### src/rtl/alu_seq_ctrl_if.sv
// alu_seq_ctrl_if: instruction fetch port plus register file and ALU control lines
interface alu_seq_ctrl_if #(parameter int PC_W = 8);
  logic            imem_req;
  logic [PC_W-1:0] imem_addr;
  logic [15:0]     imem_rdata;
  logic            imem_ack;
  logic [1:0]      rf_rs1_sel;
  logic [1:0]      rf_rs2_sel;
  logic [1:0]      rf_waddr;
  logic            rf_we;
  logic [2:0]      alu_op;
  logic            alu_en;
  logic            alu_is_zero;
  modport master (
    output imem_req, imem_addr, rf_rs1_sel, rf_rs2_sel, rf_waddr, rf_we, alu_op, alu_en,
    input  imem_rdata, imem_ack, alu_is_zero
  );
  modport slave (
    input  imem_req, imem_addr, rf_rs1_sel, rf_rs2_sel, rf_waddr, rf_we, alu_op, alu_en,
    output imem_rdata, imem_ack, alu_is_zero
  );
endinterface

### src/rtl/alu_seq_ctrl.sv
// alu_seq_ctrl: multicycle fetch/decode/exec sequencer driving an 8-bit ALU and 4x8 register file
module alu_seq_ctrl #(
  parameter int PC_W  = 8,
  parameter int CNT_W = 16
) (
  input  logic              clk,
  input  logic              rst,
  input  logic              start,
  alu_seq_ctrl_if.master    bus,
  output logic [PC_W-1:0]   pc,
  output logic              busy,
  output logic              halted,
  output logic              trap,
  output logic [CNT_W-1:0]  retired
);
  typedef enum logic [2:0] {IDLE, FETCH, DECODE, EXEC, HALT, TRAP} state_t;
  state_t      state;
  logic [15:0] ir;
  logic [2:0]  op;
  logic        in_exec;
  logic        alu_class;
  logic        sel_live;
  assign op        = ir[15:13];
  assign in_exec   = state == EXEC;
  assign alu_class = op inside {3'b010, 3'b011, 3'b100};
  assign sel_live  = state inside {DECODE, EXEC};
  // Moore decode: every output is a pure function of state and ir, so all read 0 in IDLE
  assign bus.imem_req   = state == FETCH;
  assign bus.imem_addr  = state == FETCH ? pc : '0;
  assign bus.rf_rs1_sel = sel_live ? ir[10:9] : '0;
  assign bus.rf_rs2_sel = sel_live ? ir[8:7] : '0;
  assign bus.rf_we      = in_exec && alu_class;
  assign bus.rf_waddr   = bus.rf_we ? ir[12:11] : '0;
  assign bus.alu_en     = in_exec && (alu_class || op == 3'b001);
  assign bus.alu_op     = bus.alu_en ? op : '0;
  assign busy           = state inside {FETCH, DECODE, EXEC};
  assign halted         = state == HALT;
  assign trap           = state == TRAP;
  always_ff @(posedge clk) begin
    if (rst) begin
      state   <= IDLE;
      pc      <= '0;
      ir      <= '0;
      retired <= '0;
    end else begin
      case (state)
        IDLE: if (start) begin
          pc    <= '0;
          state <= FETCH;
        end
        FETCH: if (bus.imem_ack) begin
          ir    <= bus.imem_rdata;
          state <= DECODE;
        end
        DECODE: state <= op == 3'b101 ? HALT : op[2:1] == 2'b11 ? TRAP : EXEC;
        EXEC: begin
          pc      <= (op == 3'b001 && bus.alu_is_zero) ? ir[PC_W-1:0] : pc + PC_W'(1);
          retired <= &retired ? retired : retired + CNT_W'(1);
          state   <= FETCH;
        end
        default: state <= state;
      endcase
    end
  end
endmodule

### src/flat_wrapper.sv
// flat-port wrapper written by rule: the top's interface ports become plain ports
module alu_seq_ctrl_flat 
#(
  parameter int PC_W  = 8,
  parameter int CNT_W = 16
)
  (clk, rst, start, pc, busy, halted, trap, retired, bus_imem_req, bus_imem_addr, bus_rf_rs1_sel, bus_rf_rs2_sel, bus_rf_waddr, bus_rf_we, bus_alu_op, bus_alu_en, bus_imem_rdata, bus_imem_ack, bus_alu_is_zero);
  alu_seq_ctrl_if #(.PC_W(PC_W)) bus_i ();
  input  logic clk;
  input  logic rst;
  input  logic start;
  output logic [PC_W-1:0] pc;
  output logic busy;
  output logic halted;
  output logic trap;
  output logic [CNT_W-1:0] retired;
  output wire logic [$bits(bus_i.imem_req)-1:0] bus_imem_req;
  output wire logic [$bits(bus_i.imem_addr)-1:0] bus_imem_addr;
  output wire logic [$bits(bus_i.rf_rs1_sel)-1:0] bus_rf_rs1_sel;
  output wire logic [$bits(bus_i.rf_rs2_sel)-1:0] bus_rf_rs2_sel;
  output wire logic [$bits(bus_i.rf_waddr)-1:0] bus_rf_waddr;
  output wire logic [$bits(bus_i.rf_we)-1:0] bus_rf_we;
  output wire logic [$bits(bus_i.alu_op)-1:0] bus_alu_op;
  output wire logic [$bits(bus_i.alu_en)-1:0] bus_alu_en;
  input wire logic [$bits(bus_i.imem_rdata)-1:0] bus_imem_rdata;
  input wire logic [$bits(bus_i.imem_ack)-1:0] bus_imem_ack;
  input wire logic [$bits(bus_i.alu_is_zero)-1:0] bus_alu_is_zero;
  assign bus_imem_req = bus_i.imem_req;
  assign bus_imem_addr = bus_i.imem_addr;
  assign bus_rf_rs1_sel = bus_i.rf_rs1_sel;
  assign bus_rf_rs2_sel = bus_i.rf_rs2_sel;
  assign bus_rf_waddr = bus_i.rf_waddr;
  assign bus_rf_we = bus_i.rf_we;
  assign bus_alu_op = bus_i.alu_op;
  assign bus_alu_en = bus_i.alu_en;
  assign bus_i.imem_rdata = bus_imem_rdata;
  assign bus_i.imem_ack = bus_imem_ack;
  assign bus_i.alu_is_zero = bus_alu_is_zero;
  alu_seq_ctrl #(.PC_W(PC_W), .CNT_W(CNT_W)) u_core (.clk(clk), .rst(rst), .start(start), .bus(bus_i), .pc(pc), .busy(busy), .halted(halted), .trap(trap), .retired(retired));
endmodule
### config.mk
export PLATFORM = asap7
export DESIGN_NAME = alu_seq_ctrl_flat
export DESIGN_NICKNAME = d
export VERILOG_FILES = /design/src/rtl/alu_seq_ctrl_if.sv /design/src/rtl/alu_seq_ctrl.sv /design/src/flat_wrapper.sv
export SDC_FILE = /design/constraint.sdc
export NUM_CORES = 1
export LEC_CHECK = 0
export CAP_MARGIN = 20
export CORE_MARGIN = 1.2
export CORE_UTILIZATION = 58
export CORNER = BC
export CTS_BUF_LIST = BUFx8_ASAP7_75t_R
export CTS_CLUSTER_SIZE = 24
export DETAILED_ROUTE_END_ITERATION = 16
export DONT_BUFFER_PORTS = 1
export PLACE_DENSITY = 0.82
export SLEW_MARGIN = 20
export SYNTH_ARGS = -nofsm -noshare
export SYNTH_HDL_FRONTEND = slang
export SYNTH_SLANG_ARGS = --single-unit
### constraint.sdc
# times in ps, capacitances in fF
create_clock -name clk -period 190 [get_ports clk]
set_input_delay 9.5 -clock clk [delete_from_list [all_inputs] [get_ports clk]]
set_output_delay 9.5 -clock clk [all_outputs]
set_load 2 [all_outputs]
==> metrics.yaml, run 1 <==
outcome:
  status: "complete, no violations"
synthesis:
  synthDistinctLibCells: 31
  synth_area_leaders: "DFFHQNx1, OA211x2, NAND2x1"
  synth.most_common_cell: "DFFHQNx1"
  synthesis.area_um2: 33.53
  syn_inst: 271
  yosys.area.top_type: "DFFHQNx1"
  yosysWarningCount: 1
  syn-num-nets: 292
  synth_top_cell_area_share_pct: 37.39
  synthArstFlopShare_pct: 0
  synth-seq-cells: 43
  ys_top_cells_by_count: "DFFHQNx1, INVx1, NAND2x1"
  ys_seq_area_share_pct: 37.39
  syn_area_per_cell_um2: 0.1237
  synth_flop_cell: "DFFHQNx1"
final_layout:
  syn2layout_area_growth_pct: 20.04
  n_antenna_cell: 0
  regArea_um2: 12.54
  n_fill_cell: 301
  fin_cells: 383
  multi_input_area_um2: 18.18
  drive_above_1_share_pct: 41.34
  design_area_um2: 40.26
  fin_nets: 349
timing:
  setup_viol: 0
  tns_ps: 0
  fin_crit_ps: 183.0
  slew-limit-headroom_pct: 62.83
  tightest_slew_ps: 118.9
  final_hold_viol_count: 0
  rsz0062_at_grt: "false"
  final_max_slew_viol_count: 0
  fin_crit_sh_pct: 96.33
  max_freq_mhz: 5463
  setup_slack_ps: 6.966
  finClkSkew_ps: 2.137
worst_setup_path:
  startpoint: "u_core.state[0]"
  critical_path.endpoint: "bus_rf_waddr[0]"
  slowest_stage: "DFFHQNx1"
  startpoint_type: "register"
  crit_top_cell: "NOR2x1"
  r2r_start: "u_core.state[0]"
  r2r_setup_slack_ps: 7
  worstSetupEndpointType: "output port"
  rr_endpoint: "u_core.ir[1]"
  critPathMaxFanout: 9
  crit_required_ps: 181
  path_class: "register to output port"
  critPathArrivalTime_ps: 174
  worstPathCellList: "NOR2x1 > AND2x2 > NAND2x1 > NOR2x1"
  cp_slowest_stage_delay_ps: 50
  worst_r2r_path_depth: 7
power_and_ir_drop:
  ir_drop_uv: 5395
  leakagePower_nw: 27.30
  power_density_nw_per_um2: 17940
min_path:
  min_path_type: "input pin to register"
clocking:
  clock_sinks: 43
  cts_buffer_depth: 2
  cts.htree.levels: 2
  insertion_delay_ps: 37
  cts_root_buf: "BUFx8"
  cts_buffers: 5
  cts_setup_buffers: 0
  clk_pin_slew_ps: 14
  cts_tree: "built"
global_routing:
  grt_pass1_vias: 2475
  grt_pass1_wl_um: 1114
  gr-usage-all-layers_pct: 8.647
  grt_overflow: 0
  grt_max_degree: 24
placed_design:
  finalWeightedCongestion: 0.5815
  port_buffers: 0
  place_area_um2: 36.57
  preCtsSetupSlack_ps: 7.413
  dpl.hpwl_um: 505.6
  place_inst: 339
floorplan:
  core_um2: 55.11
  num_rows: 27
  die-width_um: 10.00
  dieHeight_um: 10.00
  start_util_pct: 60.85
  io_pins: 68
  dieArea_um2: 100.1
route:
  first_iter_violations: 45
  drt_wl_total_um: 688
  wl_per_cell_um: 1.796
  drc: 0
  via_per_inst: 6.752
  antenna_left: 0
  vias: 2586
  drt-pass1-iter-count: 4
job:
  maxCapViolCount: 0
-- sequential cells by signal, indices dropped and copies added (netlist names) --
signal          count
u_core.ir          16
u_core.pc           8
u_core.retired     16
u_core.state        3
-- timing repair --
action / 4_1_cts / 5_1_grt
endpoints found under the hold margin: 28 / 0
hold buffers: 36 / 0
resized for setup: 0 / 0
-- kinds of logic after synthesis --
group | share of synthesized area (%)
compound gates | 21.74
flops | 37.39
buf+inv | 8.391
simple gates | 29.00
xor+xnor | 3.478
-- through the flow --
step           hold slack, ps  util (%)  power (mW)
2_1_floorplan           15.12         -      0.4531
3_3_place_gp            5.244     66.35      0.4633
3_5_place_dp            5.893     66.35      0.4638
4_1_cts                 4.626     73.04      0.7220
5_1_grt                 4.408     73.04      0.7375
6_report                4.583     73.04      0.7223
-- metal layers --
layer / up-vias / wire [um] / GRT usage [%] / share of wire, %
M4: 46 / 78 / 3.758 / 11
M5: 0 / 41 / 3.309 / 6.0
M2: 1348 / 240 / 17.93 / 35
M6: 0 / 0 / 0 / 0
M7: - / 0 / 0 / 0
M1: 1025 / - / - / -
M3: 167 / 328 / 17.07 / 48
-- layout make-up --
type,instances,share of cell area [%]
sequential,43,31.15
clock buffer,5,2.173
clock inverter,3,0.4708
inverter,35,3.803
timing repair buffer,66,13.33
tap,54,3.912
multi-input combinational,177,45.16
-- how the worst min path moves through the flow --
stage / startpoint / to / cells past startpoint
2_1_floorplan: rst / u_core.pc[2] / 2
3_3_place_gp: rst / u_core.retired[15] / 1
3_5_place_dp: rst / u_core.retired[15] / 1
4_1_cts: bus_imem_rdata[8] / u_core.ir[8] / 3
5_1_grt: bus_imem_rdata[2] / u_core.ir[2] / 3
6_report: bus_imem_rdata[12] / u_core.ir[12] / 3
-- layout by cell type (no fill, tap or decap), types with 2 or more instances in the layout --
| cell | instances |
|---|---|
| DFFHQNx1 | 43 |
| OA211x2 | 22 |
| AO21x1 | 12 |
| NOR2x1 | 13 |
| OR4x1 | 7 |
| BUFx3 | 28 |
| OA21x2 | 10 |
| AND3x1 | 11 |
| OR4x2 | 2 |
| OA222x2 | 2 |
| NAND2x1 | 29 |
| BUFx6f | 2 |
| INVx3 | 2 |
| BUFx2 | 36 |
| OAI21x1 | 10 |
| AND2x2 | 13 |
| OR5x1 | 4 |
| XNOR2x1 | 3 |
| OR3x1 | 14 |
| INVx1 | 36 |
| OR2x2 | 6 |
| XNOR2x2 | 3 |
| AOI21x1 | 7 |
| BUFx8 | 5 |
-- worst max-delay path, delay by kind of cell, from the launching register on --
kind          cells  cell delay (ps)
simple gates      4               85
flops             1               50
-- power breakdown --
part           switching [mW]  total [mW]  internal (mW)
registers             0.00986       0.369          0.359
logic                  0.0527       0.106         0.0530
clock network           0.122       0.248          0.126
total                   0.184       0.722          0.538
Note: power is estimated with default switching activity, not from simulation.
==> run 2, diff against run 1 <==
- CORE_UTILIZATION: 58 -> 60
- PLACE_DENSITY: 0.82 -> 0.81
- SETUP_SLACK_MARGIN: default -> 20.0
- clock period: 190 -> 200 ps (I/O delays scaled with it)
==> run 2 against run 1 <==
Net effect: cell count fell by 0.26%; clock skew decreased by 0.15 ps; sequential power shrank 5%.
==> metrics.yaml, run 2 (synthesis results as in run 1) <==
outcome:
  status: "complete, no violations"
worst_setup_path:
  startpoint: "u_core.state[0]"
  r2r_start: "u_core.state[0]"
  critPathArrivalTime_ps: 207  # +34 ps
  crit_top_cell: "NAND2x1"
  worstPathCellList: "NOR2x1 > NAND2x1 > BUFx3 > OR3x4 > NAND2x1 > OA211x2"
  path_class: "register to register"
  crit_required_ps: 229  # +48 ps
  critPathMaxFanout: 9  # unchanged
  worstSetupEndpointType: "register"
  startpoint_type: "register"
  slowest_stage: "DFFHQNx1"
  cp_slowest_stage_delay_ps: 45  # -5 ps
final_layout:
  n_antenna_cell: 0  # unchanged
  n_fill_cell: 278  # -7.6%
  final_common_cell: "DFFHQNx1"
  drive_above_1_share_pct: 41.77  # +0.43 points
  fin_nets: 348  # -0.29%
  final_cell_mix: "DFFHQNx1, BUFx2, INVx1, NAND2x1, BUFx3"
  largestRegisters: "u_core.ir: 16 flops, u_core.retired: 16 flops, u_core.pc: 8 flops"
  syn2layout_area_growth_pct: 20.70
  design_area_um2: 40.47  # +0.54%
timing:
  finClkSkew_ps: 1.985  # -0.1514 ps
  final_max_slew_viol_count: 0  # unchanged
  setup_viol: 0  # unchanged
  max_freq_mhz: 5607
  fin_crit_sh_pct: 89.17
  fin_crit_ps: 178.3
  rsz0062_at_grt: "true"
  slew-limit-headroom_pct: 76.62  # +14 points
  final_hold_viol_count: 0  # unchanged
  setup_slack_ps: 21.65  # +14.68 ps
  tightest_slew_ps: 74.83  # -44.11 ps
  tns_ps: 0  # unchanged
power_and_ir_drop:
  total_power_mw: 0.7179  # -0.61%
  swShare_pct: 23.33  # -2.2 points
  ir_drop_uv: 4620  # -14%
  power_density_nw_per_um2: 17740  # -1.1%
  comb_power_share_pct: 14.0  # -0.6 points
  switchingPower_mw: 0.1675  # -9.1%
  power_frac_seq_pct: 48.9  # -2.1 points
  power_frac_clock_pct: 37.2  # +2.9 points
  p_int_mw: 0.5504  # +2.3%
  leakagePower_nw: 27.38  # +0.26%
global_routing:
  grt_overflow: 0  # unchanged
  grt_pass1_vias: 2455  # -0.81%
  top_usage_layer: "M2"
  use_m2_pct: 18.05  # +0.12 points
  grt_use_m3_pct: 16.63  # -0.44 points
  grt_pass1_wl_um: 1090  # -2.2%
  grt_max_degree: 19  # -21%
  grt_use_m4_pct: 3.906  # +0.15 points
  gr-usage-all-layers_pct: 8.467  # -0.18 points
route:
  drt_wl_total_um: 667  # -3.1%
  drt-pass1-iter-count: 4  # unchanged
  vias: 2598  # +0.46%
  via_per_inst: 6.801  # +0.73%
  drc: 0  # unchanged
  wl_per_cell_um: 1.746  # -2.8%
  first_iter_violations: 25  # -44%
  antenna_left: 0  # unchanged
clocking:
  clock_sinks: 43  # unchanged
  cts_tree: "built"
  clk_pin_slew_ps: 13  # about the same
  cts.htree.levels: 2  # unchanged
  cts_buffers: 5  # unchanged
  insertion_delay_ps: 36  # about the same
  cts_buffer_depth: 2  # unchanged
  cts_root_buf: "BUFx8"
floorplan:
  io_pins: 68  # unchanged
  start_util_pct: 62.18  # +1.3 points
  core_um2: 53.93  # -2.1%
  dieHeight_um: 9.875  # -1.3%
  dieArea_um2: 97.52  # -2.5%
  num_rows: 27  # unchanged
  die-width_um: 9.875  # -1.3%
min_path:
  min_path_type: "input pin to register"
  hp-start: "bus_imem_ack"
placed_design:
  dpl.hpwl_um: 499.3  # -1.2%
  port_buffers: 0  # unchanged
  place_area_um2: 35.84  # -2.0%
  preCtsSetupSlack_ps: 9.250  # +1.837 ps
  finalWeightedCongestion: 0.5531  # -4.9%
job:
  maxCapViolCount: 0  # unchanged
[run 2: timing repair]
action / 4_1_cts / 5_1_grt
resized for setup: 1 / 6
setup buffers: 1 / 4
hold endpoints to repair: 28 / 0
setup endpoints to repair: 13 / 23
hold buffers: 37 / 0
pin swaps: 0 / 4
[run 2: per-layer routing]
layer,vias to the layer above,wire length (um)
M1,1025,-
M5,0,31
M4,38,75
M3,162,314
M7,-,0
M6,0,0
M2,1373,246
[run 2: cell type report]
cell class	count	area, um2	area share (%)
well taps	54	1.575	3.890
inverters	35	1.545	3.818
flip-flops and latches	43	12.54	30.98
clock inverters	1	0.04374	0.1081
repair buffers	65	5.293	13.08
multi-input cells	177	18.25	45.10
clock buffers	7	1.225	3.026
[run 2: path summary, 6_finish.rpt]
kind	to	slack (ps)	depth (start not counted)
setup / recovery	u_core.retired[5]	22	6
hold reg to reg	u_core.pc[3]	50	2
hold / removal	u_core.state[1]	2	3
setup reg to reg	u_core.retired[5]	22	6
[run 2: worst max-delay path, delay by kind of cell, from the launching register on]
kind,cells,cell delay [ps]
simple gates,4,81
flops,1,45
compound gates,1,19
buf+inv,1,24
[run 2: power groups by stage]
stage	combinational (mW)	clock (mW)	sequential, mW
finish	0.100	0.267	0.351
global route	0.105	0.276	0.351
CTS	0.0979	0.269	0.351
detailed placement	0.0759	0	0.361
global placement	0.0757	0	0.361
floorplan	0.0702	0	0.360
[run 2: metrics by stage]
step	hold slack, ps	utilization [%]	std cells
2_1_floorplan	15.62	-	271
3_3_place_gp	6.399	66.45	332
5_1_grt	2.885	75.05	382
6_report	1.996	75.05	382
4_1_cts	1.786	73.99	378
3_5_place_dp	6.350	66.45	332
==> run 3, diff against run 2 <==
- CELL_PAD_IN_SITES_DETAIL_PLACEMENT: default -> 1
- CELL_PAD_IN_SITES_GLOBAL_PLACEMENT: default -> 2
- CORE_UTILIZATION: 60 -> 40
- PLACE_DENSITY: 0.81 -> 0.92
- RECOVER_POWER: default -> 50
==> run 3 against run 2 <==
Net effect: die area up 37%; setup slack worse by 7.2 ps; critical path depth up 1; first-iteration DRC count rose to 3.2 times the previous value; largest cell class unchanged.
==> metrics.yaml, run 3 (synthesis results as in run 1) <==
route:
  vias: 2545  # -2.0%
  drc: 0  # unchanged
  wl_per_cell_um: 1.980  # +13%
  via_per_inst: 6.492  # -4.5%
  drt-pass1-iter-count: 4  # unchanged
  antenna_left: 0  # unchanged
  drt_wl_total_um: 776  # +16%
  first_iter_violations: 79  # +220%
clocking:
  clk_pin_slew_ps: 14  # about the same
  insertion_delay_ps: 37  # about the same
  cts_buffer_depth: 2  # unchanged
  cts_root_buf: "BUFx8"
  cts.htree.levels: 2  # unchanged
  cts_buffers: 5  # unchanged
  clock_sinks: 43  # unchanged
  cts_tree: "built"
worst_setup_path:
  critPathMaxFanout: 13  # +4
  slowest_stage: "DFFHQNx1"
  crit_top_cell: "BUFx2"
  worstSetupEndpointType: "register"
  path_buf_inv: 3  # +2
  cp_slowest_stage_delay_ps: 41  # -4 ps
  path_delay_family: "buffers and inverters"
  worstPathCellList: "BUFx2 > AND3x1 > NAND2x1 > BUFx2 > NAND2x1 > OA211x2 > BUFx2"
  crit_required_ps: 232  # +3 ps
  startpoint_type: "register"
  path_class: "register to register"
  critPathArrivalTime_ps: 217  # +10 ps
final_layout:
  utilization_pct: 49.66  # -25 points
  largestRegisters: "u_core.ir: 16 flops, u_core.retired: 16 flops, u_core.pc: 8 flops"
  drive_above_1_share_pct: 42.02  # +0.26 points
  design_area_um2: 40.14  # -0.83%
  final_common_cell: "BUFx2"
  syn2layout_area_growth_pct: 19.70
  final_cell_mix: "BUFx2, DFFHQNx1, INVx1, NAND2x1, OA211x2"
  fin_nets: 346  # -0.57%
  n_antenna_cell: 0  # unchanged
floorplan:
  io_pins: 68  # unchanged
  num_rows: 33  # +22%
  die-width_um: 11.56  # +17%
  dieArea_um2: 133.5  # +37%
  start_util_pct: 41.49  # -21 points
  dieHeight_um: 11.56  # +17%
  core_um2: 80.83  # +50%
placed_design:
  port_buffers: 0  # unchanged
  place_area_um2: 36.19  # +0.98%
  dpl.hpwl_um: 557.7  # +12%
  finalWeightedCongestion: 0.5346  # -3.3%
global_routing:
  grt_overflow: 0  # unchanged
  gr-usage-all-layers_pct: 7.097  # -1.4 points
  grt_pass1_wl_um: 1252  # +15%
  grt_pass1_vias: 2564  # +4.4%
  grt_max_degree: 23  # +4
timing:
  max_freq_mhz: 5391  # -3.9%
  fin_crit_sh_pct: 92.76  # +3.6 points
  final_hold_viol_count: 0  # unchanged
  finClkSkew_ps: 2.288  # +0.3032 ps
  setup_viol: 0  # unchanged
  tightest_slew_ps: 54.98  # -19.84 ps
  slew-limit-headroom_pct: 82.82  # +6.2 points
  rsz0062_at_grt: "true"
  tns_ps: 0  # unchanged
  final_max_slew_viol_count: 0  # unchanged
  fin_crit_ps: 185.5  # +7.163 ps
power_and_ir_drop:
  p_int_mw: 0.5106  # -7.2%
  power_density_nw_per_um2: 17280  # -2.6%
  comb_power_share_pct: 14.3  # +0.3 points
  power_frac_clock_pct: 35.2  # -2.0 points
  switchingPower_mw: 0.1829  # +9.2%
  ir_drop_uv: 5980  # +29%
  swShare_pct: 26.37  # +3.0 points
  leakagePower_nw: 25.74  # -6.0%
  power_frac_seq_pct: 50.6  # +1.7 points
min_path:
  min_path_type: "input pin to register"
job:
  maxCapViolCount: 0  # unchanged
outcome:
  status: "complete, no violations"
## run 3: final timing paths
| kind | startpoint | end | slack (ps) | cells after the start |
|---|---|---|---|---|
| max | u_core.state[1] | u_core.ir[10] | 14 | 7 |
| min | bus_imem_rdata[11] | u_core.ir[11] | 5 | 3 |
| max reg2reg | u_core.state[1] | u_core.ir[10] | 14 | 7 |
| min reg2reg | u_core.retired[15] | u_core.retired[15] | 39 | 1 |
## run 3: power groups by stage
stage               sequential [mW]  clock (mW)  combinational [mW]
floorplan                     0.360           0              0.0702
global placement              0.361           0              0.0760
detailed placement            0.361           0              0.0766
CTS                           0.351       0.248              0.0967
global route                  0.351       0.255               0.104
finish                        0.351       0.244              0.0990
## run 3: through the flow
step           hold slack [ps]  power, mW  std cells  setup slack, ps
2_1_floorplan            15.62     0.4307        271            5.106
3_3_place_gp             7.071     0.4372        344            13.01
3_5_place_dp             7.391     0.4380        344            7.979
4_1_cts                  1.887     0.6948        391            15.42
5_1_grt                  3.190     0.7093        392            7.923
6_report                 4.564     0.6935        392            14.49
## run 3: layer usage
layer / vias up / global-route usage [%] / wire, um
M6: 0 / 0 / 0
M4: 42 / 2.899 / 71
M2: 1343 / 15.28 / 300
M7: - / 0 / 0
M1: 1020 / - / -
M5: 0 / 2.198 / 35
M3: 140 / 14.22 / 368
## run 3: timing repair
item	in CTS	in global routing
gates resized for setup	1	6
endpoints found under the hold margin	28	0
pin swaps	1	1
endpoints found under the setup margin	19	21
setup buffers	3	1
hold buffers	36	0
## run 3: layout make-up
cell class	count	area (um2)
timing repair buffer	63	4.768
clock inverter	3	0.2333
sequential	43	12.54
inverter	35	1.545
fill	580	40.69
tap	66	1.925
multi-input combinational	177	18.25
clock buffer	5	0.8748
## run 3: worst min-delay path: cells and delay by family
kind	cells	cell delay (ps)
buf+inv	2	23
compound gates	1	21
